The PDK used here is IHP SG13G2 with a modified .lib file: the timing, capacitance and power values were changed, while the .lef, .gds and wire RC files are unchanged. All results below are for the modified .lib, and differ from what the original PDK gives.

[config.mk]
export PLATFORM = ihp-sg13g2
export DESIGN_NAME = m6502_bus_master_flat
export DESIGN_NICKNAME = d
export VERILOG_FILES = /design/src/rtl/m6502_bus_pkg.sv /design/src/rtl/m6502_bus_master_if.sv /design/src/rtl/m6502_phi2_gen.sv /design/src/rtl/m6502_bus_master.sv /design/src/flat_wrapper.sv
export SDC_FILE = /design/constraint.sdc
export NUM_CORES = 1
export LEC_CHECK = 0
export BUFFER_PORTS_ARGS = -buffer_cell sg13g2_buf_2
export CORE_MARGIN = 22
export CORE_UTILIZATION = 53
export CTS_BUF_LIST = sg13g2_buf_16
export DETAILED_ROUTE_END_ITERATION = 10
export LIB_FILES = /design/modified/sg13g2_stdcell_typ_1p20V_25C.lib
export PLACE_DENSITY = 0.75
export SETUP_SLACK_MARGIN = 0.2
export SYNTH_ARGS = -nofsm -noshare
export SYNTH_HDL_FRONTEND = slang
export SYNTH_HIERARCHICAL = 1
export SYNTH_SLANG_ARGS = --single-unit
[constraint.sdc]
create_clock -name clk -period 1.8 [get_ports clk]
set_clock_uncertainty 0.05 [all_clocks]
set_input_delay 0.27 -clock clk [delete_from_list [all_inputs] [get_ports clk]]
set_output_delay 0.27 -clock clk [all_outputs]
set_load 0.05 [all_outputs]
[src/rtl/m6502_bus_pkg.sv]
// Shared definitions for the 6502-style peripheral bus master.
package m6502_bus_pkg;

  localparam logic [1:0] REG_STATUS = 2'd0;
  localparam logic [1:0] REG_DATA   = 2'd1;

  localparam int STAT_TX_BUSY  = 0;
  localparam int STAT_RX_AVAIL = 1;

  typedef enum logic [2:0] {
    IDLE,
    WAIT_BOUNDARY,
    POLL,
    ACCESS,
    RESP
  } bus_state_t;

  // One full phi2 cycle worth of bus pin values.
  typedef struct packed {
    logic       ncs;
    logic       nwe;
    logic [1:0] addr;
    logic [7:0] data;
    logic       oe;
  } bus_cycle_t;

  localparam bus_cycle_t IDLE_CYCLE = '{ncs: 1'b1, nwe: 1'b1, addr: 2'd0, data: 8'd0, oe: 1'b0};

  // A write waits for the transmitter to go idle; a read waits for received data.
  function automatic logic status_ready(input logic is_write, input logic [7:0] status);
    return is_write ? ~status[STAT_TX_BUSY] : status[STAT_RX_AVAIL];
  endfunction

endpackage

[src/rtl/m6502_bus_master_if.sv]
// Request/response handshake plus peripheral bus pins of the bus master.
interface m6502_bus_master_if;

  logic       req_valid;
  logic       req_ready;
  logic       req_write;
  logic [1:0] req_addr;
  logic [7:0] req_wdata;
  logic       req_wait;

  logic       rsp_valid;
  logic [7:0] rsp_rdata;
  logic       rsp_timeout;

  logic       phi2;
  logic       ncs;
  logic       nwe;
  logic [1:0] addr;
  logic [7:0] data_out;
  logic       data_oe;
  logic [7:0] data_in;

  modport master (
    input  req_valid, req_write, req_addr, req_wdata, req_wait, data_in,
    output req_ready, rsp_valid, rsp_rdata, rsp_timeout,
    output phi2, ncs, nwe, addr, data_out, data_oe
  );

  modport slave (
    output req_valid, req_write, req_addr, req_wdata, req_wait, data_in,
    input  req_ready, rsp_valid, rsp_rdata, rsp_timeout,
    input  phi2, ncs, nwe, addr, data_out, data_oe
  );

endinterface

[src/rtl/m6502_phi2_gen.sv]
// Free-running phi2 generator: PHI2_HALF clk low, then PHI2_HALF clk high.
module m6502_phi2_gen #(
  parameter int PHI2_HALF = 8
) (
  input  logic clk,
  input  logic reset,
  output logic phi2,
  output logic fall_strobe,
  output logic sample_strobe
);

  localparam int PERIOD = 2 * PHI2_HALF;
  localparam int CW     = $clog2(PERIOD);
  localparam logic [CW-1:0] LAST   = CW'(PERIOD - 1);
  localparam logic [CW-1:0] SAMPLE = CW'(PERIOD - 2);
  localparam logic [CW-1:0] HALF   = CW'(PHI2_HALF);

  logic [CW-1:0] phase;
  logic [CW-1:0] phase_n;

  // phase wraps at the end of the high half
  always_comb begin
    phase_n = (phase == LAST) ? '0 : phase + CW'(1);
  end

  // phi2 is registered from the next phase so it has no decode glitches
  always_ff @(posedge clk) begin
    if (reset) begin
      phase <= '0;
      phi2  <= 1'b0;
    end else begin
      phase <= phase_n;
      phi2  <= (phase_n >= HALF);
    end
  end

  // fall_strobe marks the clk whose ending edge drops phi2; sample_strobe
  // loads data_in on the edge that starts the last high clk, a clk ahead of
  // the boundary so the value is ready when the cycle ends.
  assign fall_strobe   = (phase == LAST);
  assign sample_strobe = (phase == SAMPLE);

endmodule

[src/rtl/m6502_bus_master.sv]
// Bus initiator: runs single register reads/writes on the 6502-style bus,
// optionally polling the status register first.
//
// state         | meaning
// IDLE          | req_ready high, waiting for a request
// WAIT_BOUNDARY | request captured, waiting for the next phi2 fall
// POLL          | status read cycle at addr 0
// ACCESS        | the requested read or write cycle
// RESP          | one-clk rsp_valid pulse
module m6502_bus_master
  import m6502_bus_pkg::*;
#(
  parameter int PHI2_HALF  = 8,
  parameter int POLL_LIMIT = 255
) (
  input logic                 clk,
  input logic                 reset,
  m6502_bus_master_if.master  bus
);

  bus_state_t state, state_n;
  bus_cycle_t cyc_q, cyc_n;

  logic       phi2, fall_strobe, sample_strobe;
  logic       accept, poll_ok, poll_expired;
  logic       cap_write, cap_wait;
  logic [1:0] cap_addr;
  logic [7:0] cap_wdata;
  logic [7:0] poll_cnt;
  logic [7:0] rd_q;
  logic [7:0] rsp_rdata_q;
  logic       rsp_timeout_q;

  m6502_phi2_gen #(.PHI2_HALF(PHI2_HALF)) u_phi2 (
    .clk           (clk),
    .reset         (reset),
    .phi2          (phi2),
    .fall_strobe   (fall_strobe),
    .sample_strobe (sample_strobe)
  );

  assign accept       = bus.req_valid && bus.req_ready;
  assign poll_ok      = status_ready(cap_write, rd_q);
  assign poll_expired = (poll_cnt == 8'(POLL_LIMIT));

  // state register
  always_ff @(posedge clk) begin
    if (reset) state <= IDLE;
    else       state <= state_n;
  end

  // next state; every bus-phase transition waits for a phi2 fall
  always_comb begin
    state_n = state;
    case (state)
      IDLE:          if (accept) state_n = WAIT_BOUNDARY;
      WAIT_BOUNDARY: if (fall_strobe) state_n = cap_wait ? POLL : ACCESS;
      POLL: begin
        if (fall_strobe) begin
          if (poll_ok)           state_n = ACCESS;
          else if (poll_expired) state_n = RESP;
          else                   state_n = POLL;
        end
      end
      ACCESS:        if (fall_strobe) state_n = RESP;
      RESP:          state_n = IDLE;
      default:       state_n = IDLE;
    endcase
  end

  // pin values for the bus cycle that the coming boundary starts
  always_comb begin
    cyc_n = IDLE_CYCLE;
    if (state_n == POLL) begin
      cyc_n.ncs  = 1'b0;
      cyc_n.addr = REG_STATUS;
    end else if (state_n == ACCESS) begin
      cyc_n.ncs  = 1'b0;
      cyc_n.nwe  = ~cap_write;
      cyc_n.addr = cap_addr;
      cyc_n.data = cap_write ? cap_wdata : 8'd0;
      cyc_n.oe   = cap_write;
    end
  end

  // bus pins load only on the boundary so they hold for a whole phi2 cycle
  always_ff @(posedge clk) begin
    if (reset)            cyc_q <= IDLE_CYCLE;
    else if (fall_strobe) cyc_q <= cyc_n;
  end

  // request capture and poll counting
  always_ff @(posedge clk) begin
    if (reset) begin
      cap_write <= 1'b0;
      cap_wait  <= 1'b0;
      cap_addr  <= 2'd0;
      cap_wdata <= 8'd0;
      poll_cnt  <= 8'd0;
    end else if (accept) begin
      cap_write <= bus.req_write;
      cap_wait  <= bus.req_wait;
      cap_addr  <= bus.req_addr;
      cap_wdata <= bus.req_wdata;
      poll_cnt  <= 8'd0;
    end else if (fall_strobe && state_n == POLL) begin
      poll_cnt  <= poll_cnt + 8'd1;
    end
  end

  // read data capture late in the high half
  always_ff @(posedge clk) begin
    if (reset)              rd_q <= 8'd0;
    else if (sample_strobe) rd_q <= bus.data_in;
  end

  // response fields load on entry to RESP and hold until the next one
  always_ff @(posedge clk) begin
    if (reset) begin
      rsp_rdata_q   <= 8'd0;
      rsp_timeout_q <= 1'b0;
    end else if (state != RESP && state_n == RESP) begin
      rsp_timeout_q <= (state == POLL);
      rsp_rdata_q   <= (state == POLL || cap_write) ? 8'd0 : rd_q;
    end
  end

  assign bus.req_ready   = (state == IDLE) && !reset;
  assign bus.rsp_valid   = (state == RESP);
  assign bus.rsp_rdata   = rsp_rdata_q;
  assign bus.rsp_timeout = rsp_timeout_q;
  assign bus.phi2        = phi2;
  assign bus.ncs         = cyc_q.ncs;
  assign bus.nwe         = cyc_q.nwe;
  assign bus.addr        = cyc_q.addr;
  assign bus.data_out    = cyc_q.data;
  assign bus.data_oe     = cyc_q.oe;

endmodule

[src/flat_wrapper.sv]
// flat-port wrapper written by rule: the top's interface ports become plain ports
module m6502_bus_master_flat import m6502_bus_pkg::*;
#(
  parameter int PHI2_HALF  = 8,
  parameter int POLL_LIMIT = 255
)
  (clk, reset, bus_req_valid, bus_req_write, bus_req_addr, bus_req_wdata, bus_req_wait, bus_data_in, bus_req_ready, bus_rsp_valid, bus_rsp_rdata, bus_rsp_timeout, bus_phi2, bus_ncs, bus_nwe, bus_addr, bus_data_out, bus_data_oe);
  m6502_bus_master_if bus_i ();
  input logic clk;
  input logic reset;
  input wire logic [$bits(bus_i.req_valid)-1:0] bus_req_valid;
  input wire logic [$bits(bus_i.req_write)-1:0] bus_req_write;
  input wire logic [$bits(bus_i.req_addr)-1:0] bus_req_addr;
  input wire logic [$bits(bus_i.req_wdata)-1:0] bus_req_wdata;
  input wire logic [$bits(bus_i.req_wait)-1:0] bus_req_wait;
  input wire logic [$bits(bus_i.data_in)-1:0] bus_data_in;
  output wire logic [$bits(bus_i.req_ready)-1:0] bus_req_ready;
  output wire logic [$bits(bus_i.rsp_valid)-1:0] bus_rsp_valid;
  output wire logic [$bits(bus_i.rsp_rdata)-1:0] bus_rsp_rdata;
  output wire logic [$bits(bus_i.rsp_timeout)-1:0] bus_rsp_timeout;
  output wire logic [$bits(bus_i.phi2)-1:0] bus_phi2;
  output wire logic [$bits(bus_i.ncs)-1:0] bus_ncs;
  output wire logic [$bits(bus_i.nwe)-1:0] bus_nwe;
  output wire logic [$bits(bus_i.addr)-1:0] bus_addr;
  output wire logic [$bits(bus_i.data_out)-1:0] bus_data_out;
  output wire logic [$bits(bus_i.data_oe)-1:0] bus_data_oe;
  assign bus_i.req_valid = bus_req_valid;
  assign bus_i.req_write = bus_req_write;
  assign bus_i.req_addr = bus_req_addr;
  assign bus_i.req_wdata = bus_req_wdata;
  assign bus_i.req_wait = bus_req_wait;
  assign bus_i.data_in = bus_data_in;
  assign bus_req_ready = bus_i.req_ready;
  assign bus_rsp_valid = bus_i.rsp_valid;
  assign bus_rsp_rdata = bus_i.rsp_rdata;
  assign bus_rsp_timeout = bus_i.rsp_timeout;
  assign bus_phi2 = bus_i.phi2;
  assign bus_ncs = bus_i.ncs;
  assign bus_nwe = bus_i.nwe;
  assign bus_addr = bus_i.addr;
  assign bus_data_out = bus_i.data_out;
  assign bus_data_oe = bus_i.data_oe;
  m6502_bus_master #(.PHI2_HALF(PHI2_HALF), .POLL_LIMIT(POLL_LIMIT)) u_core (.clk(clk), .reset(reset), .bus(bus_i));
endmodule
[ihp-sg13g2_excerpts/config.mk]
# Excerpt of ihp-sg13g2/config.mk
# A value set with ?= is a default, which the design's own settings replace.
export DONT_USE_CELLS += \
sg13g2_lgcp_1 \
sg13g2_sighold \
sg13g2_slgcp_1 \
sg13g2_dfrbp_2
export CORE_MARGIN ?= 17.5
export PLACE_DENSITY ?= 0.65
export MIN_ROUTING_LAYER    ?= Metal2
export MAX_ROUTING_LAYER    ?= Metal5
[ihp-sg13g2_excerpts/tech.lef]
# Excerpt of ihp-sg13g2/lef/sg13g2_tech.lef
LAYER Metal2
  TYPE ROUTING ;
  DIRECTION VERTICAL ;
  PITCH 0.48 ;
  WIDTH 0.20 ;
END Metal2
LAYER Metal3
  TYPE ROUTING ;
  DIRECTION HORIZONTAL ;
  PITCH 0.42 ;
  WIDTH 0.20 ;
END Metal3
LAYER Metal4
  TYPE ROUTING ;
  DIRECTION VERTICAL ;
  PITCH 0.48 ;
  WIDTH 0.20 ;
END Metal4
LAYER Metal5
  TYPE ROUTING ;
  DIRECTION HORIZONTAL ;
  PITCH 0.42 ;
  WIDTH 0.20 ;
END Metal5
# Excerpt of ihp-sg13g2/lef/sg13g2_stdcell.lef
SITE CoreSite
  CLASS CORE ;
  SIZE 0.48 BY 3.78 ;
END CoreSite
[ihp-sg13g2_excerpts/setRC.tcl]
# Excerpt of ihp-sg13g2/setRC.tcl
# kohm/um and pF/um, for estimates until the routed wires are extracted.
set_layer_rc -layer Metal2 -resistance 2.53519E-03 -capacitance 1.69121E-04
set_layer_rc -layer Metal3 -resistance 1.54329E-03 -capacitance 1.82832E-04
set_layer_rc -layer Metal4 -resistance 6.31424E-04 -capacitance 1.66454E-04
set_layer_rc -layer Metal5 -resistance 6.84051E-04 -capacitance 8.57431E-05
set_wire_rc -signal -resistance 2.07259E-03 -capacitance 1.73072E-04
set_wire_rc -clock -resistance 2.48603E-03 -capacitance 1.44812E-04
[ihp-sg13g2_excerpts/modified/cells.lib]
/* Modified .lib (not the original IHP SG13G2 values) */
/* Excerpt of the modified library that the flow read. It holds, for a selection of cell families,
   the type with the most instances after synthesis of run 1. It also covers part of the worst setup
   path after layout of run 1. Delay tables are given for some arcs of that path, cut to the rows
   and columns near its slews and loads. Where several tables fit an arc's edges, the slowest sets
   its delay; tables that set no delay on this path are left out. Further tables are examples, with
   their first few index points only. Other cells, attributes and tables are omitted. */
/* /design/modified/sg13g2_stdcell_typ_1p20V_25C.lib (modified) */
library (sg13g2_stdcell_typ_1p20V_25C) {
  delay_model : table_lookup;
  capacitive_load_unit (1,pf);
  leakage_power_unit : "1pW";
  time_unit : "1ns";
  voltage_unit : "1V";
  input_threshold_pct_fall : 50;
  input_threshold_pct_rise : 50;
  nom_voltage : 1.2;
  output_threshold_pct_fall : 50;
  output_threshold_pct_rise : 50;
  slew_lower_threshold_pct_fall : 20;
  slew_lower_threshold_pct_rise : 20;
  slew_upper_threshold_pct_fall : 80;
  slew_upper_threshold_pct_rise : 80;
  power_lut_template (POWER_7x7ds1) {
    variable_1 : input_transition_time;
    variable_2 : total_output_net_capacitance;
  }
  lu_table_template (TIMING_DELAY_7x7ds1) {
    variable_1 : input_net_transition;
    variable_2 : total_output_net_capacitance;
  }
  power_lut_template (passive_POWER_7x1ds1) {
    variable_1 : input_transition_time;
  }
  cell (sg13g2_a21o_1) {
    area : 12.7008;
    pin (X) {
      direction : "output";
      function : "((A1*A2)+B1)";
      timing () {
        related_pin : "B1";
        timing_sense : positive_unate;
        timing_type : combinational;
        when : "(A1 * !A2)";
        cell_fall (TIMING_DELAY_7x7ds1) {
          index_1 ("0.0186, 0.0966");
          index_2 ("0.001, 0.0234, 0.039");
          values ( \
            "0.127098, 0.218202, 0.268888", \
            "0.172795, 0.264424, 0.315559" \
          );
        }
      }
    }
    pin (A1) {
      direction : "input";
      capacitance : 0.00239147;
    }
    pin (A2) {
      direction : "input";
      capacitance : 0.00247046;
    }
    pin (B1) {
      direction : "input";
      capacitance : 0.00231583;
    }
  }
  cell (sg13g2_a21oi_1) {
    area : 9.072;
    cell_leakage_power : 92.7264;
    pin (Y) {
      direction : "output";
      function : "!((A1*A2)+B1)";
      internal_power () {
        related_pin : "B1";
        rise_power (POWER_7x7ds1) {
          index_1 ("0.0186, 0.0966");
          index_2 ("0.001, 0.0234, 0.039");
          values ( \
            "0.00211659, 0.00253889, 0.00249994", \
            "0.00206049, 0.00230401, 0.00234934" \
          );
        }
      }
    }
    pin (A1) {
      direction : "input";
      capacitance : 0.00265225;
    }
    pin (A2) {
      direction : "input";
      capacitance : 0.00268355;
    }
    pin (B1) {
      direction : "input";
      capacitance : 0.0025329;
    }
  }
  cell (sg13g2_and2_1) {
    area : 9.072;
    cell_leakage_power : 94.9509;
    pin (X) {
      direction : "output";
      function : "(A*B)";
      timing () {
        related_pin : "A";
        timing_sense : positive_unate;
        timing_type : combinational;
        cell_rise (TIMING_DELAY_7x7ds1) {
          index_1 ("0.0186, 0.0966, 0.174");
          index_2 ("0.001, 0.0234, 0.039");
          values ( \
            "0.051712, 0.105364, 0.139452", \
            "0.07682, 0.131231, 0.16526", \
            "0.0932966, 0.148352, 0.182557" \
          );
        }
      }
    }
    pin (A) {
      direction : "input";
      capacitance : 0.00272054;
    }
    pin (B) {
      direction : "input";
      capacitance : 0.00271365;
    }
  }
  cell (sg13g2_buf_1) {
    area : 7.2576;
    cell_leakage_power : 86.0473;
    pin (X) {
      direction : "output";
      function : "A";
    }
    pin (A) {
      direction : "input";
      capacitance : 0.00201442;
    }
  }
  cell (sg13g2_buf_4) {
    area : 14.5152;
    pin (X) {
      direction : "output";
      function : "A";
      timing () {
        related_pin : "A";
        timing_sense : positive_unate;
        timing_type : combinational;
        cell_fall (TIMING_DELAY_7x7ds1) {
          index_1 ("0.0186, 0.0966");
          index_2 ("0.001, 0.0936");
          values ( \
            "0.0661913, 0.134245", \
            "0.105836, 0.174958" \
          );
        }
      }
    }
    pin (A) {
      direction : "input";
      capacitance : 0.00329491;
    }
  }
  cell (sg13g2_dfrbpq_1) {
    area : 48.9888;
    cell_leakage_power : 265.468;
    pin (Q) {
      direction : "output";
      function : "IQ";
    }
    pin (CLK) {
      direction : "input";
      capacitance : 0.00238192;
      internal_power () {
        rise_power (passive_POWER_7x1ds1) {
          index_1 ("0.0186, 0.0966");
          values ( \
            "0.0148027, 0.0142851" \
          );
        }
      }
    }
    pin (D) {
      direction : "input";
      capacitance : 0.00122087;
    }
    pin (RESET_B) {
      direction : "input";
      capacitance : 0.00437453;
    }
    ff (IQ,IQN) {
      clear : "RESET_B'";
      clocked_on : "CLK";
      next_state : "D";
    }
  }
  cell (sg13g2_dfrbpq_2) {
    area : 50.8032;
    pin (Q) {
      direction : "output";
      function : "IQ";
      timing () {
        related_pin : "CLK";
        timing_sense : non_unate;
        timing_type : rising_edge;
        cell_rise (TIMING_DELAY_7x7ds1) {
          index_1 ("0.0186, 0.0966");
          index_2 ("0.001, 0.0468");
          values ( \
            "0.200975, 0.287094", \
            "0.246034, 0.332142" \
          );
        }
      }
    }
    pin (CLK) {
      direction : "input";
      capacitance : 0.00238999;
    }
    pin (D) {
      direction : "input";
      capacitance : 0.00122402;
    }
    pin (RESET_B) {
      direction : "input";
      capacitance : 0.00441242;
    }
    ff (IQ,IQN) {
      clear : "RESET_B'";
      clocked_on : "CLK";
      next_state : "D";
    }
  }
  cell (sg13g2_inv_1) {
    area : 5.4432;
    cell_leakage_power : 59.223;
    pin (Y) {
      direction : "output";
      function : "!(A)";
      timing () {
        related_pin : "A";
        timing_sense : negative_unate;
        timing_type : combinational;
        cell_rise (TIMING_DELAY_7x7ds1) {
          index_1 ("0.0186, 0.0966, 0.174");
          index_2 ("0.001, 0.0234, 0.039");
          values ( \
            "0.0255002, 0.105272, 0.15889", \
            "0.0493934, 0.15795, 0.213704", \
            "0.0613295, 0.199677, 0.261934" \
          );
        }
      }
    }
    pin (A) {
      direction : "input";
      capacitance : 0.00283878;
    }
  }
  cell (sg13g2_mux2_1) {
    area : 18.144;
    cell_leakage_power : 137.95;
    pin (X) {
      direction : "output";
      function : "(!S*A0)+(S*A1)";
      timing () {
        related_pin : "S";
        timing_sense : negative_unate;
        timing_type : combinational;
        when : "(A0 * !A1)";
        cell_fall (TIMING_DELAY_7x7ds1) {
          index_1 ("0.0966, 0.174");
          index_2 ("0.001, 0.0234");
          values ( \
            "0.187471, 0.259417", \
            "0.21066, 0.282477" \
          );
        }
      }
    }
    pin (A0) {
      direction : "input";
      capacitance : 0.00280836;
    }
    pin (A1) {
      direction : "input";
      capacitance : 0.00291346;
    }
    pin (S) {
      direction : "input";
      capacitance : 0.00510081;
    }
  }
  cell (sg13g2_nand2_1) {
    area : 7.2576;
    cell_leakage_power : 67.4338;
    pin (Y) {
      direction : "output";
      function : "!(A*B)";
      internal_power () {
        related_pin : "B";
        rise_power (POWER_7x7ds1) {
          index_1 ("0.0186, 0.0966, 0.174");
          index_2 ("0.001, 0.0234, 0.039");
          values ( \
            "0.00287722, 0.00309485, 0.00305844", \
            "0.00265221, 0.00289405, 0.00290172", \
            "0.00282381, 0.0028031, 0.00285783" \
          );
        }
      }
    }
    pin (A) {
      direction : "input";
      capacitance : 0.00288593;
    }
    pin (B) {
      direction : "input";
      capacitance : 0.00297812;
    }
  }
  cell (sg13g2_nand3_1) {
    area : 9.072;
    pin (Y) {
      direction : "output";
      function : "!(A*B*C)";
      timing () {
        related_pin : "C";
        timing_sense : negative_unate;
        timing_type : combinational;
        cell_fall (TIMING_DELAY_7x7ds1) {
          index_1 ("0.0186, 0.0966");
          index_2 ("0.001, 0.0234");
          values ( \
            "0.0788685, 0.265668", \
            "0.114392, 0.308793" \
          );
        }
      }
    }
    pin (A) {
      direction : "input";
      capacitance : 0.00287977;
    }
    pin (B) {
      direction : "input";
      capacitance : 0.00300949;
    }
    pin (C) {
      direction : "input";
      capacitance : 0.00297917;
    }
  }
  cell (sg13g2_nor2_1) {
    area : 7.2576;
    cell_leakage_power : 82.9235;
    pin (Y) {
      direction : "output";
      function : "!(A+B)";
      timing () {
        related_pin : "A";
        timing_sense : negative_unate;
        timing_type : combinational;
        cell_rise (TIMING_DELAY_7x7ds1) {
          index_1 ("0.0966, 0.174, 0.3294");
          index_2 ("0.001, 0.0234");
          values ( \
            "0.0649545, 0.202", \
            "0.0776833, 0.228884", \
            "0.0932628, 0.276174" \
          );
        }
      }
    }
    pin (A) {
      direction : "input";
      capacitance : 0.00258458;
    }
    pin (B) {
      direction : "input";
      capacitance : 0.0024812;
    }
  }
  cell (sg13g2_o21ai_1) {
    area : 9.072;
    cell_leakage_power : 111.443;
    pin (Y) {
      direction : "output";
      function : "!((A1+A2)*B1)";
      timing () {
        related_pin : "B1";
        timing_sense : negative_unate;
        timing_type : combinational;
        when : "(!A1 * A2)";
        cell_fall (TIMING_DELAY_7x7ds1) {
          index_1 ("0.0966, 0.174");
          index_2 ("0.001, 0.0234, 0.039");
          values ( \
            "0.0425945, 0.136871, 0.191013", \
            "0.0517559, 0.164886, 0.222701" \
          );
        }
      }
    }
    pin (A1) {
      direction : "input";
      capacitance : 0.00354013;
    }
    pin (A2) {
      direction : "input";
      capacitance : 0.00350763;
    }
    pin (B1) {
      direction : "input";
      capacitance : 0.00337011;
    }
  }
  cell (sg13g2_or2_1) {
    area : 9.072;
    cell_leakage_power : 126.385;
    pin (X) {
      direction : "output";
      function : "(A+B)";
      timing () {
        related_pin : "A";
        timing_sense : positive_unate;
        timing_type : combinational;
        cell_rise (TIMING_DELAY_7x7ds1) {
          index_1 ("0.0186, 0.0966");
          index_2 ("0.001, 0.0234");
          values ( \
            "0.0529847, 0.115001", \
            "0.0879186, 0.150426" \
          );
        }
      }
    }
    pin (A) {
      direction : "input";
      capacitance : 0.00246875;
    }
    pin (B) {
      direction : "input";
      capacitance : 0.00229712;
    }
  }
  cell (sg13g2_tiehi) {
    area : 7.2576;
    cell_leakage_power : 34.259;
    pin (L_HI) {
      direction : "output";
      function : "1";
    }
  }
  cell (sg13g2_xor2_1) {
    area : 14.5152;
    cell_leakage_power : 158.943;
    pin (X) {
      direction : "output";
      function : "(A^B)";
      timing () {
        related_pin : "A";
        timing_sense : non_unate;
        timing_type : combinational;
        cell_rise (TIMING_DELAY_7x7ds1) {
          index_1 ("0.0186, 0.0966, 0.174");
          index_2 ("0.001, 0.0234");
          values ( \
            "0.0587262, 0.190667", \
            "0.0873396, 0.223767", \
            "0.10485, 0.25163" \
          );
        }
      }
    }
    pin (A) {
      direction : "input";
      capacitance : 0.00563036;
    }
    pin (B) {
      direction : "input";
      capacitance : 0.0050329;
    }
  }
}
Results with the modified .lib:
* Word-level counts from Yosys, hierarchy flattened *
Cells that the tools add are included.
W data, S select, Z words.

word-level totals
  bits in registers = 58
  bits of input ports = 23
  output and inout bits = 25
  word-level logic and storage cells = 57

cells by class
  add/subtract/negate cells = 2
  magnitude comparators = 1
  equality and inequality tests = 11
  muxes and demuxes = 17
  bitwise operators = 2
  reductions and logical operators = 8

operators with widths
  operator               count
  $mux W3                6
  $mux W8                2
  $mux W13               1
  $eq A3 B2 Y1 const B   4
  $pmux W3 S4            1
  $mux W9                1
  $add A8 B1 Y8 const B  1
  $eq A4 B4 Y1 const B   2
  $eq A8 B8 Y1 const B   1
  $eq A3 B3 Y1 const B   2
  $add A4 B1 Y4 const B  1
  $ge A4 B4 Y1 const B   1
  $logic_and A1 B1 Y1    4
  $mux W1                4
  $mux W4                1
  $eq A3 B1 Y1 const B   1
  $logic_not A3 Y1       1
  $ne A3 B3 Y1 const B   1
  $mux W2                1
  $not A1 Y1             2
  $reduce_or A2 Y1       1
  $logic_not A1 Y1       1
  $logic_or A1 B1 Y1     1

* Logic depth before layout (Yosys ltp) *
Gate-level depths: netlist of run 1.

  word-level depth = 8
  depth in mapped cells = 9

* Modules after synthesis *
Netlist of run 1, hierarchy kept.

modules (own cells, without submodules)
  module            times used  cells an instance  area each (um^2)
  m6502_bus_master  1           278                4722.8
  m6502_phi2_gen    1           18                 324.8

* Worst setup path after synthesis of run 1 *
OpenSTA, ideal clock, no wires.

  path type = register to register
  start point = reg u_core/u_phi2/phi2 (netlist name)
  end point = reg u_core.poll_cnt[3]
  arrival = 1.595 ns
  data required time = 1.603 ns
  slack = 0.008 ns
  stages on the path, launching flop included = 10
  buffers on the path = 2
  period minus slack after synthesis = 1.792 ns
  path through = dfrbpq_1 > nand3_1 > nor2_1 > buf_4 > nor2b_1 > o21ai_1 > a21o_1 > buf_2 > nor4_1 > mux2_1

RTL lines
  item                  RTL line                 RTL
  end signal, assigned  m6502_bus_master.sv:107  poll_cnt <= poll_cnt + 8'd1;
  end, declared         m6502_bus_master.sv:29   logic [7:0] poll_cnt;

* Worst setup path in the final report of run 1 *
  start point = reg u_core.u_phi2.phase[2]
  end point = reg u_core.poll_cnt[3]

on the way
  longest elaborated chain between the ends = 5
  elaborated cells between the ends (all ways) = 7
  classes of those cells = eq/ne: 2; mux: 4; reduce/logical: 1

RTL lines
  item                          RTL line                                                                RTL
  start, declared               m6502_phi2_gen.sv:18                                                    logic [CW-1:0] phase;
  start signal, assigned        m6502_phi2_gen.sv:32                                                    phase <= phase_n;
  $eq A4 B4 Y1 (*)              m6502_phi2_gen.sv:40                                                    assign fall_strobe = (phase == LAST);
  named net u_core.fall_strobe  m6502_bus_master.sv:24                                                  logic phi2, fall_strobe, sample_strobe;
  $mux W3 (on tied branches)    m6502_bus_master.sv:65, m6502_bus_master.sv:57, m6502_bus_master.sv:59
  $pmux W3 S4                   m6502_bus_master.sv:55                                                  case (state)
  $eq A3 B2 Y1                  m6502_bus_master.sv:106                                                 end else if (fall_strobe && state_n == POLL) begin
  $logic_and A1 B1 Y1 (*)       m6502_bus_master.sv:106

Mark *: on every way through the listed nets, which the timed path passes. The rest lies on a longest branch.
A chain may end at the register's enable or synchronous reset.

* Use of the excerpt's cells after synthesis of run 1 *
cells by type
  cell                           count  area of all instances (um^2)
  dfrbpq_1                       57     2792.4
  nand2_1                        38     275.8
  a21oi_1                        33     299.4
  nor2_1                         18     130.6
  o21ai_1                        15     136.1
  buf_1                          11     79.8
  and2_1                         10     90.7
  mux2_1                         8      145.2
  nand3_1                        8      72.6
  inv_1                          7      38.1
  buf_4                          3      43.5
  xor2_1                         2      29.0
  a21o_1                         2      25.4
  tiehi                          2      14.5
  or2_1                          1      9.1
  types not in the excerpt (15)  81     865.4
  total                          296    5047.6

* Worst setup path after layout of run 1, arc by arc *
Loads are pin plus wire capacitance. Wire resistance can move a delay away from a plain table lookup.

launch
  path type = register to register
  clock arrival at the launching flip-flop = 0.2103 ns

arc by arc
  cell      arc       transitions   input wire delay (ns)  input transition (ns)  fanout  load capacitance (pF)  cell delay (ns)  arrival at the output (ns)
  dfrbpq_2  CLK to Q  rise to rise  0.0000                 0.0229                 3       0.0129                 0.2259           0.4362
  nand3_1   C to Y    rise to fall  0.0000                 0.0478                 2       0.0059                 0.1338           0.5700
  nor2_1    A to Y    fall to rise  0.0000                 0.1057                 2       0.0070                 0.1035           0.6735
  nor2b_2   B_N to Y  rise to rise  0.0001                 0.0797                 3       0.0196                 0.1618           0.8354
  o21ai_1   B1 to Y   rise to fall  0.0001                 0.1052                 2       0.0127                 0.0937           0.9292
  a21o_1    B1 to X   fall to fall  0.0002                 0.0804                 2       0.0106                 0.2024           1.1317
  buf_4     A to X    fall to fall  0.0001                 0.0688                 8       0.0449                 0.1240           1.2558
  nor4_2    C to Y    fall to rise  0.0006                 0.0515                 1       0.0080                 0.1420           1.3983
  mux2_1    S to X    rise to fall  0.0001                 0.1280                 1       0.0022                 0.2008           1.5992

end of the path
  arrival = 1.5992 ns
  data required time = 1.8224 ns
  slack = 0.2231 ns

Results with the modified .lib:
==> results.toml, run 1 <==
[placed_design]
pre_cts_ws_ns = 0.158
place_congestion = 0.499
portBuffers = 47
place_inst = 404
dpl_cell_area_um2 = 5880
dp_hpwl_um = 6950

[pwr]
power.leakage_uw = 0.123
p_total_uw = 4140
peakVddDrop_mv = 5.21
p_seq_share_pct = 56.5
swShare_pct = 13.0
powerDensity_nw_per_um2 = 600
p_int_uw = 3600
p_switching_uw = 536
comb_power_share_pct = 2.9
p_clk_share_pct = 40.6

[sta]
period_needed_ns = 1.58
final-max-slew-violation-count = 0
fin_ws_ns = 0.223
rsz0062_at_grt = "true"
maxSlewHeadroom_pct = 90.3
tightest_slew_ns = 0.244
setup_viol = 0
drv_fanout = 1
period_share_pct = 87.6
clock.fmax_ghz = 0.634
setup_tns_ns = 0
final_hold_viol_count = 0

[layout]
final_nets = 461
diodes = 0
post_route_cells_drive_above_1_share_pct = 19.3
syn_to_final_growth_pct = 36.6
finalNonFillerCells = 450
stdcell_area_um2 = 6900

[route]
wl_um = 9670
post_drt_wl_per_cell_um = 21.5
drt_pre_antenna_iters = 5
drc = 0
viasPerCell = 5.29
drt_iter0_markers = 103
drtAntennaViolNets = 0
vias = 2382

[synth]
synthCells = 296
synth.distinct_cells = 30
avgSynthCellArea_um2 = 17.1
ys_ff_latch = 57
seq_area_frac_synth_pct = 55.3
synth_area_um2 = 5050
synth_ff_type = "dfrbpq_1"
synth_warnings = 5

[global_routing]
grt_usage_pct = 6.86
grt-ovfl-total = 0
grt_pass1_wl_um = 15000
grt_max_degree = 17
antenna_found_initial = 0
grt_pass1_vias = 2417

[critical_path]
end_kind = "register"
cp.required_ns = 1.82
startpoint_type = "register"
crit_chain = "nand3_1 -> nor2_1 -> nor2b_2 -> o21ai_1 -> a21o_1 -> buf_4 -> nor4_2 -> mux2_1"
slowest_delay_ns = 0.23
cp_slowest_cell = "dfrbpq_2"
critical_path.max_fanout = 8
criticalPathCategory = "register to register"
arrival_ns = 1.60

[floorplanning]
die_y_um = 142
ios = 48
dieArea_um2 = 20000
core_um2 = 9210
dieWidth_um = 142
fp-row-count = 25
tapCellCount = 0
initial_core_util_pct = 54.8

[clock_tree]
clk_path_buf_depth = 2
cts.sinks = 57
insertion_delay_ns = 0.21
cts.root.buffer_cell = "buf_16"
clk_pin_slew_worst_paths_ns = 0.02
hold_buffers = 0
cts_buffers = 17
cts_max_level = 4
tritoncts = "done"

[status]
status = "finished, violations left"
violations = "max-fanout violations"

[run]
drv_cap = 0

[min_path]
hold_path_class = "input port to register"
metrics by stage:
stage	util [%]	hold slack, ns
after floorplan	-	0.271
after global placement	63.8	0.286
after global routing	74.9	0.218
final	74.9	0.232
after CTS	73.1	0.216
after detailed placement	63.8	0.288
worst paths after layout:
path	start	endpoint	slack (ns)	cells past startpoint
setup / recovery	u_core/u_phi2/phase[2]$_SDFF_PP0_	u_core/poll_cnt[3]$_SDFFE_PP0P_	0.22	8
hold / removal	bus_req_wdata[1]	u_core/cap_wdata[1]$_SDFFE_PP0P_	0.23	3
setup reg to reg	u_core/u_phi2/phase[2]$_SDFF_PP0_	u_core/poll_cnt[3]$_SDFFE_PP0P_	0.22	8
hold reg to reg	u_core/bus.rsp_rdata[0]$_SDFFE_PP0P_	u_core/bus.rsp_rdata[0]$_SDFFE_PP0P_	0.30	2
worst max-delay path, delay by kind of cell, from the launching register on:
kind                   cells  cell delay [ns]
and+or+nand+nor            4             0.53
buffers and inverters      1             0.12
DFF                        1             0.23
muxes                      1             0.20
AOI/OAI and AO/OA          2             0.29
kinds of logic (layout without fill, tap and decap cells):
family	count (synthesis)	count (layout)	share of synthesized area, %
buf+inv	27	126	5.14
flops	57	57	55.3
simple gates	147	147	25.9
other cells	2	57	0.288
mux	8	8	2.88
compound gates	52	52	9.63
xor+xnor	3	3	0.863
power by group through the flow:
stage | Clock (uW) | Sequential (uW) | Combinational, uW
floorplan | 0 | 2350 | 77.2
global placement | 0 | 2350 | 105
detailed placement | 0 | 2350 | 106
CTS | 1700 | 2330 | 108
global route | 1760 | 2340 | 134
finish | 1680 | 2330 | 121
per-layer routing:
metal / global-route usage (%) / wire length, um
Metal3: 9.43 / 3740
Metal4: 0.0709 / 331
Metal2: 19.2 / 5600
Metal5: 0 / 0
layout make-up:
cell class,count,area [um^2]
flip-flops and latches,57,2800
fillers,423,2310
multi-input cells,210,2020
repair buffers,88,773
clock buffers,17,771
tie cells,57,414
clock inverters,14,76.2
inverters,7,38.1
Yosys cell counts, types with 6 or more instances:
cell type  number  area, um^2
dfrbpq_1       57        2790
nand2_1        38         276
a21oi_1        33         299
nand2b_1       33         299
nor2_1         18         131
nand4_1        17         185
o21ai_1        15         136
buf_1          11        79.8
and2_1         10        90.7
mux2_1          8         145
nand3_1         8        72.6
inv_1           7        38.1
nor2b_1         7        63.5
nor3_1          6        54.4
timing repair:
| item | CTS | global route |
|---|---|---|
| gates resized for setup | 3 | 13 |
| pin swaps | 1 | 11 |
| setup endpoints to repair | 14 | 24 |
| setup buffers | 0 | 15 |
cell usage in the layout, fill, tap and decap left out, types with 9 or more instances in the layout:
master	count
a21oi_1	32
and2_1	9
buf_1	33
buf_16	17
buf_2	52
dfrbpq_1	53
inv_1	21
nand2_1	37
nand2b_1	33
nand4_1	17
nor2_1	18
o21ai_1	15
tiehi	57
registers in the layout (all words and copies together), names as in the netlist, 2 cells and up:
name                  flops
u_core/cap_wdata          8
u_core/bus.rsp_rdata      8
u_core/bus.data_out       8
u_core/rd_q               8
u_core/cap_addr           2
u_core/state              3
u_core/poll_cnt           8
u_core/bus.addr           2
u_core/u_phi2/phase       3
Power figures use the tool's default switching activity.
==> run 2, diff against run 1 <==
--- a/config.mk
+++ b/config.mk
@@ -12,6 +12,7 @@
 export DETAILED_ROUTE_END_ITERATION = 10
 export LIB_FILES = /design/modified/sg13g2_stdcell_typ_1p20V_25C.lib
 export PLACE_DENSITY = 0.75
+export REMOVE_ABC_BUFFERS = 1
 export SETUP_SLACK_MARGIN = 0.2
 export SYNTH_ARGS = -nofsm -noshare
 export SYNTH_HDL_FRONTEND = slang
Results with the modified .lib:
==> results.toml, run 2 (synthesis results as in run 1) <==
[pwr]
p_total_uw = 4110
powerDensity_nw_per_um2 = 595
peakVddDrop_mv = 9.62
power.leakage_uw = 0.123

[sta]
period_needed_ns = 1.55
final_hold_viol_count = 0
clock.fmax_ghz = 0.644
setup_viol = 0
drv_fanout = 1
rsz0062_at_grt = "true"
maxSlewHeadroom_pct = 90.8
fin_hold_ws_ns = 0.230
period_share_pct = 86.3
setup_tns_ns = 0
final-max-slew-violation-count = 0
tightest_slew_ns = 0.230

[global_routing]
grt_pass1_vias = 2400
grt_pass1_wl_um = 14600
antenna_found_initial = 0
grt_usage_pct = 6.68
grt_max_degree = 17
grt-ovfl-total = 0

[route]
drtAntennaViolNets = 0
drt_pre_antenna_iters = 4
metal2_length_um = 5420
drt_iter0_markers = 123
vias = 2437
post_drt_wl_per_cell_um = 21.5
wl_um = 9660
viasPerCell = 5.43
metal4_length_um = 368
drc = 0
wl_metal3_um = 3870

[floorplanning]
dieArea_um2 = 20000
ios = 48
core_um2 = 9210
tapCellCount = 0
die_y_um = 142
fp-row-count = 25
initial_core_util_pct = 54.8
dieWidth_um = 142

[status]
violations = "max-fanout violations"
status = "finished, violations left"

[critical_path]
cp.required_ns = 1.82
startpoint_type = "register"
cp_slowest_cell = "a21o_2"
slowest_delay_ns = 0.30
crit_chain = "nand3_1 -> nor2_2 -> nor2b_2 -> o21ai_1 -> a21o_2 -> nor3_1 -> mux2_1"
worst-path-buf-inv = 0
arrival_ns = 1.57
cpLargestDelayFamily = "simple AND/OR/NAND/NOR gates"
end_kind = "register"
criticalPathCategory = "register to register"
critical_path.max_fanout = 8

[layout]
finalNonFillerCells = 449
diodes = 0
final_common_cell = "tiehi"
syn_to_final_growth_pct = 37.0
final_nets = 467
post_route_cells_drive_above_1_share_pct = 19.2
most-common-layout-cells = "57 x tiehi, 54 x dfrbpq_1, 50 x buf_2"
final_util_pct = 75.1

[clock_tree]
hold_buffers = 0
cts_max_level = 4
clk_path_buf_depth = 2
tritoncts = "done"
insertion_delay_ns = 0.21
cts_buffers = 17
clk_pin_slew_worst_paths_ns = 0.02
cts.root.buffer_cell = "buf_16"
cts.sinks = 57

[min_path]
hold_path_class = "input port to register"

[placed_design]
portBuffers = 47
dp_hpwl_um = 6970
place_congestion = 0.492
place_inst = 405

[run]
drv_cap = 0
run 2: changes by cell type in the layout (fill, tap and decap cells not counted), sizes merged:
| cell | change |
|---|---|
| inv | -7 |
| buf | +6 |
run 2: report_power, final:
part / switching, uW / internal, uW
clock network: 444 / 1210
registers: 9.63 / 2330
logic: 74.1 / 50.3
run 2: repair_timing:
| item | in CTS | in global routing |
|---|---|---|
| pin swaps | 2 | 12 |
| gates resized for setup | 3 | 13 |
| endpoints found under the setup margin | 19 | 24 |
| setup buffers | 5 | 15 |
| cloned | 0 | 0 |
run 2: metrics by stage:
| step | setup WS, ns | instance area [um^2] |
|---|---|---|
| floorplan | -0.219 | 5230 |
| global placement | 0.183 | 5880 |
| detailed placement | 0.104 | 5880 |
| CTS | 0.186 | 6740 |
| global route | 0.150 | 6910 |
| finish | 0.247 | 6910 |
run 2: worst paths after layout:
| kind | from | to | slack (ns) | depth (start not counted) |
|---|---|---|---|---|
| worst max register to register | u_core/u_phi2/phase[2]$_SDFF_PP0_ | u_core/poll_cnt[2]$_SDFFE_PP0P_ | 0.25 | 7 |
| worst min register to register | u_core/bus.rsp_rdata[2]$_SDFFE_PP0P_ | u_core/bus.rsp_rdata[2]$_SDFFE_PP0P_ | 0.29 | 2 |
| worst max-delay path | u_core/u_phi2/phase[2]$_SDFF_PP0_ | u_core/poll_cnt[2]$_SDFFE_PP0P_ | 0.25 | 7 |
| worst min-delay path | bus_req_wdata[4] | u_core/cap_wdata[4]$_SDFFE_PP0P_ | 0.23 | 3 |
run 2: worst register-to-register path: stages, from the launching register on:
cell and delay (ns):
dfrbpq_2 0.22, nand3_1 0.15, nor2_2 0.12, nor2b_2 0.14
o21ai_1 0.08, a21o_2 0.30, nor3_1 0.15, mux2_1 0.20
run 2: layout make-up:
type                            count  area (um^2)
Sequential cell                    57         2800
Fill cell                         413         2300
Multi-Input combinational cell    210         2040
Timing Repair Buffer               94          813
Clock buffer                       17          771
Tie cell                           57          414
Clock inverter                      7         38.1
Inverter                            7         38.1
run 2: metal layers:
| metal | up-vias | part of all wire [%] | global-route usage [%] |
|---|---|---|---|
| Metal4 | 2 | 3.8 | 0 |
| Metal3 | 70 | 40 | 9.66 |
| Metal5 | - | 0.021 | 0 |
| Metal2 | 1068 | 56 | 18.1 |
| Metal1 | 1297 | - | - |
==> run 3, diff against run 2 <==
--- a/config.mk
+++ b/config.mk
@@ -5,13 +5,14 @@
 export SDC_FILE = /design/constraint.sdc
 export NUM_CORES = 1
 export LEC_CHECK = 0
+export ABC_CLOCK_PERIOD_IN_PS = 1330
 export BUFFER_PORTS_ARGS = -buffer_cell sg13g2_buf_2
 export CORE_MARGIN = 22
-export CORE_UTILIZATION = 53
+export CORE_UTILIZATION = 51
 export CTS_BUF_LIST = sg13g2_buf_16
 export DETAILED_ROUTE_END_ITERATION = 10
 export LIB_FILES = /design/modified/sg13g2_stdcell_typ_1p20V_25C.lib
-export PLACE_DENSITY = 0.75
+export PLACE_DENSITY = 0.76
 export REMOVE_ABC_BUFFERS = 1
 export SETUP_SLACK_MARGIN = 0.2
 export SYNTH_ARGS = -nofsm -noshare
==> constraint.sdc (replaced) <==
create_clock -name clk -period 1.33 [get_ports clk]
set_clock_uncertainty 0.05 [all_clocks]
set_input_delay 0.1995 -clock clk [delete_from_list [all_inputs] [get_ports clk]]
set_output_delay 0.1995 -clock clk [all_outputs]
set_load 0.05 [all_outputs]
Results with the modified .lib:
==> results.toml, run 3 (synthesis results as in run 1) <==
[clock_tree]
cts_buffers = 17
tritoncts = "done"
clk_pin_slew_worst_paths_ns = 0.02
clk_path_buf_depth = 2
hold_buffers = 0
cts_max_level = 4
cts.sinks = 57
insertion_delay_ns = 0.22
cts.root.buffer_cell = "buf_16"

[sta]
period_needed_ns = 1.55
tightest_slew_ns = 0.220
setup_viol = 31
final-max-slew-violation-count = 0
clock.fmax_ghz = 0.647
fin_ws_ns = -0.217
final_hold_viol_count = 0
period_share_pct = 116
rsz0062_at_grt = "true"
maxSlewHeadroom_pct = 91.2
drv_fanout = 1

[floorplanning]
initial_core_util_pct = 51.7
core_um2 = 9770
tapCellCount = 0
ios = 48
die_y_um = 143
dieArea_um2 = 20600
fp-row-count = 26
dieWidth_um = 143

[critical_path]
criticalPathCategory = "register to register"
cp.required_ns = 1.36
end_kind = "register"
startpoint_type = "register"
critical_path.max_fanout = 8
arrival_ns = 1.57

[global_routing]
grt_pass1_vias = 2637
grt-ovfl-total = 0
grt_pass1_wl_um = 16500
grt_usage_pct = 7.42
grt_max_degree = 17
antenna_found_initial = 0

[layout]
seq_area_um2 = 2800
final_common_cell = "tiehi"
post_route_cells_drive_above_1_share_pct = 34.0
diodes = 0
final_nets = 506
most-common-layout-cells = "57 x tiehi, 56 x buf_2, 53 x buf_1"
multi_input_area_um2 = 2260
syn_to_final_growth_pct = 55.4
finalNonFillerCells = 488
fillers = 368

[placed_design]
portBuffers = 47
dp_hpwl_um = 7360
place_inst = 445
pre_cts_ws_ns = -0.250
place_congestion = 0.506

[route]
viasPerCell = 5.35
vias = 2609
drt_pre_antenna_iters = 4
drt_iter0_markers = 133
drtAntennaViolNets = 0
drc = 0
wl_um = 11200
post_drt_wl_per_cell_um = 23.0

[min_path]
hold_path_class = "input port to register"

[pwr]
peakVddDrop_mv = 8.44
power.leakage_uw = 0.132
powerDensity_nw_per_um2 = 720

[status]
status = "finished, violations left"
violations = "max-fanout violations, negative setup slack"

[run]
drv_cap = 0
## run 3: cell count changes in the layout (fill, tap and decap cells not counted), moves of 3 or more
cell     previous run  this run
buf_2              50        56
and2_2              0         3
and2_1             10         7
a21oi_2             1        19
buf_8               2        21
buf_16             17        20
nand2_1            38        12
buf_1              41        53
nand2_2             0        26
a21oi_1            33        15
## run 3: where the power goes
part	internal [uW]	switching (uW)
clock network	1640	611
logic	116	130
registers	3150	11.0
## run 3: final timing paths
path,slack [ns],start,endpoint,depth (start not counted)
setup / recovery,-0.22,u_core/u_phi2/phi2$_SDFF_PP0_,u_core/poll_cnt[3]$_SDFFE_PP0P_,7
hold / removal,0.16,bus_data_in[7],u_core/rd_q[7]$_SDFFE_PP0P_,3
setup reg to reg,-0.22,u_core/u_phi2/phi2$_SDFF_PP0_,u_core/poll_cnt[3]$_SDFFE_PP0P_,7
hold reg to reg,0.31,u_core/bus.rsp_rdata[4]$_SDFFE_PP0P_,u_core/bus.rsp_rdata[4]$_SDFFE_PP0P_,2
## run 3: area by class of cell
| class | instances | area share (%) |
|---|---|---|
| clock buffer | 17 | 9.83 |
| clock inverter | 7 | 0.486 |
| inverter | 7 | 0.509 |
| multi-input combinational | 210 | 28.8 |
| sequential | 57 | 35.7 |
| tie | 57 | 5.27 |
| timing repair buffer | 133 | 19.4 |
## run 3: repair_timing
action                     4_1_cts  5_1_grt
setup endpoints to repair       55       55
pin swaps                       53       30
resized for setup               63       49
setup buffers                   13        6
## run 3: critical path: stages, from the launching register on
cell	delay (ns)
dfrbpq_1	0.21
nand3_1	0.16
nor2_2	0.10
nor2b_2	0.13
o21ai_1	0.07
a21o_2	0.31
nor4_2	0.17
mux2_1	0.21
## run 3: routing by layer
| layer | up-vias | GRT usage [%] | wire [um] |
|---|---|---|---|
| Metal1 | 1375 | - | - |
| Metal4 | 0 | 0.233 | 302 |
| Metal5 | - | 0 | 0 |
| Metal3 | 67 | 10.8 | 4250 |
| Metal2 | 1167 | 19.8 | 6690 |
## run 3: metrics by stage
stage | area (um^2) | utilization (%) | setup TNS [ns] | hold WS (ns) | total power, uW
after floorplan | 5230 | - | -22.65 | 0.208 | 3260
after CTS | 7470 | 76.5 | -3.10 | 0.148 | 5630
final | 7850 | 80.3 | -3.46 | 0.162 | 5650
after global placement | 6190 | 63.4 | -3.23 | 0.294 | 3340
after detailed placement | 6190 | 63.4 | -4.38 | 0.287 | 3340
after global routing | 7850 | 80.3 | -6.34 | 0.153 | 5760
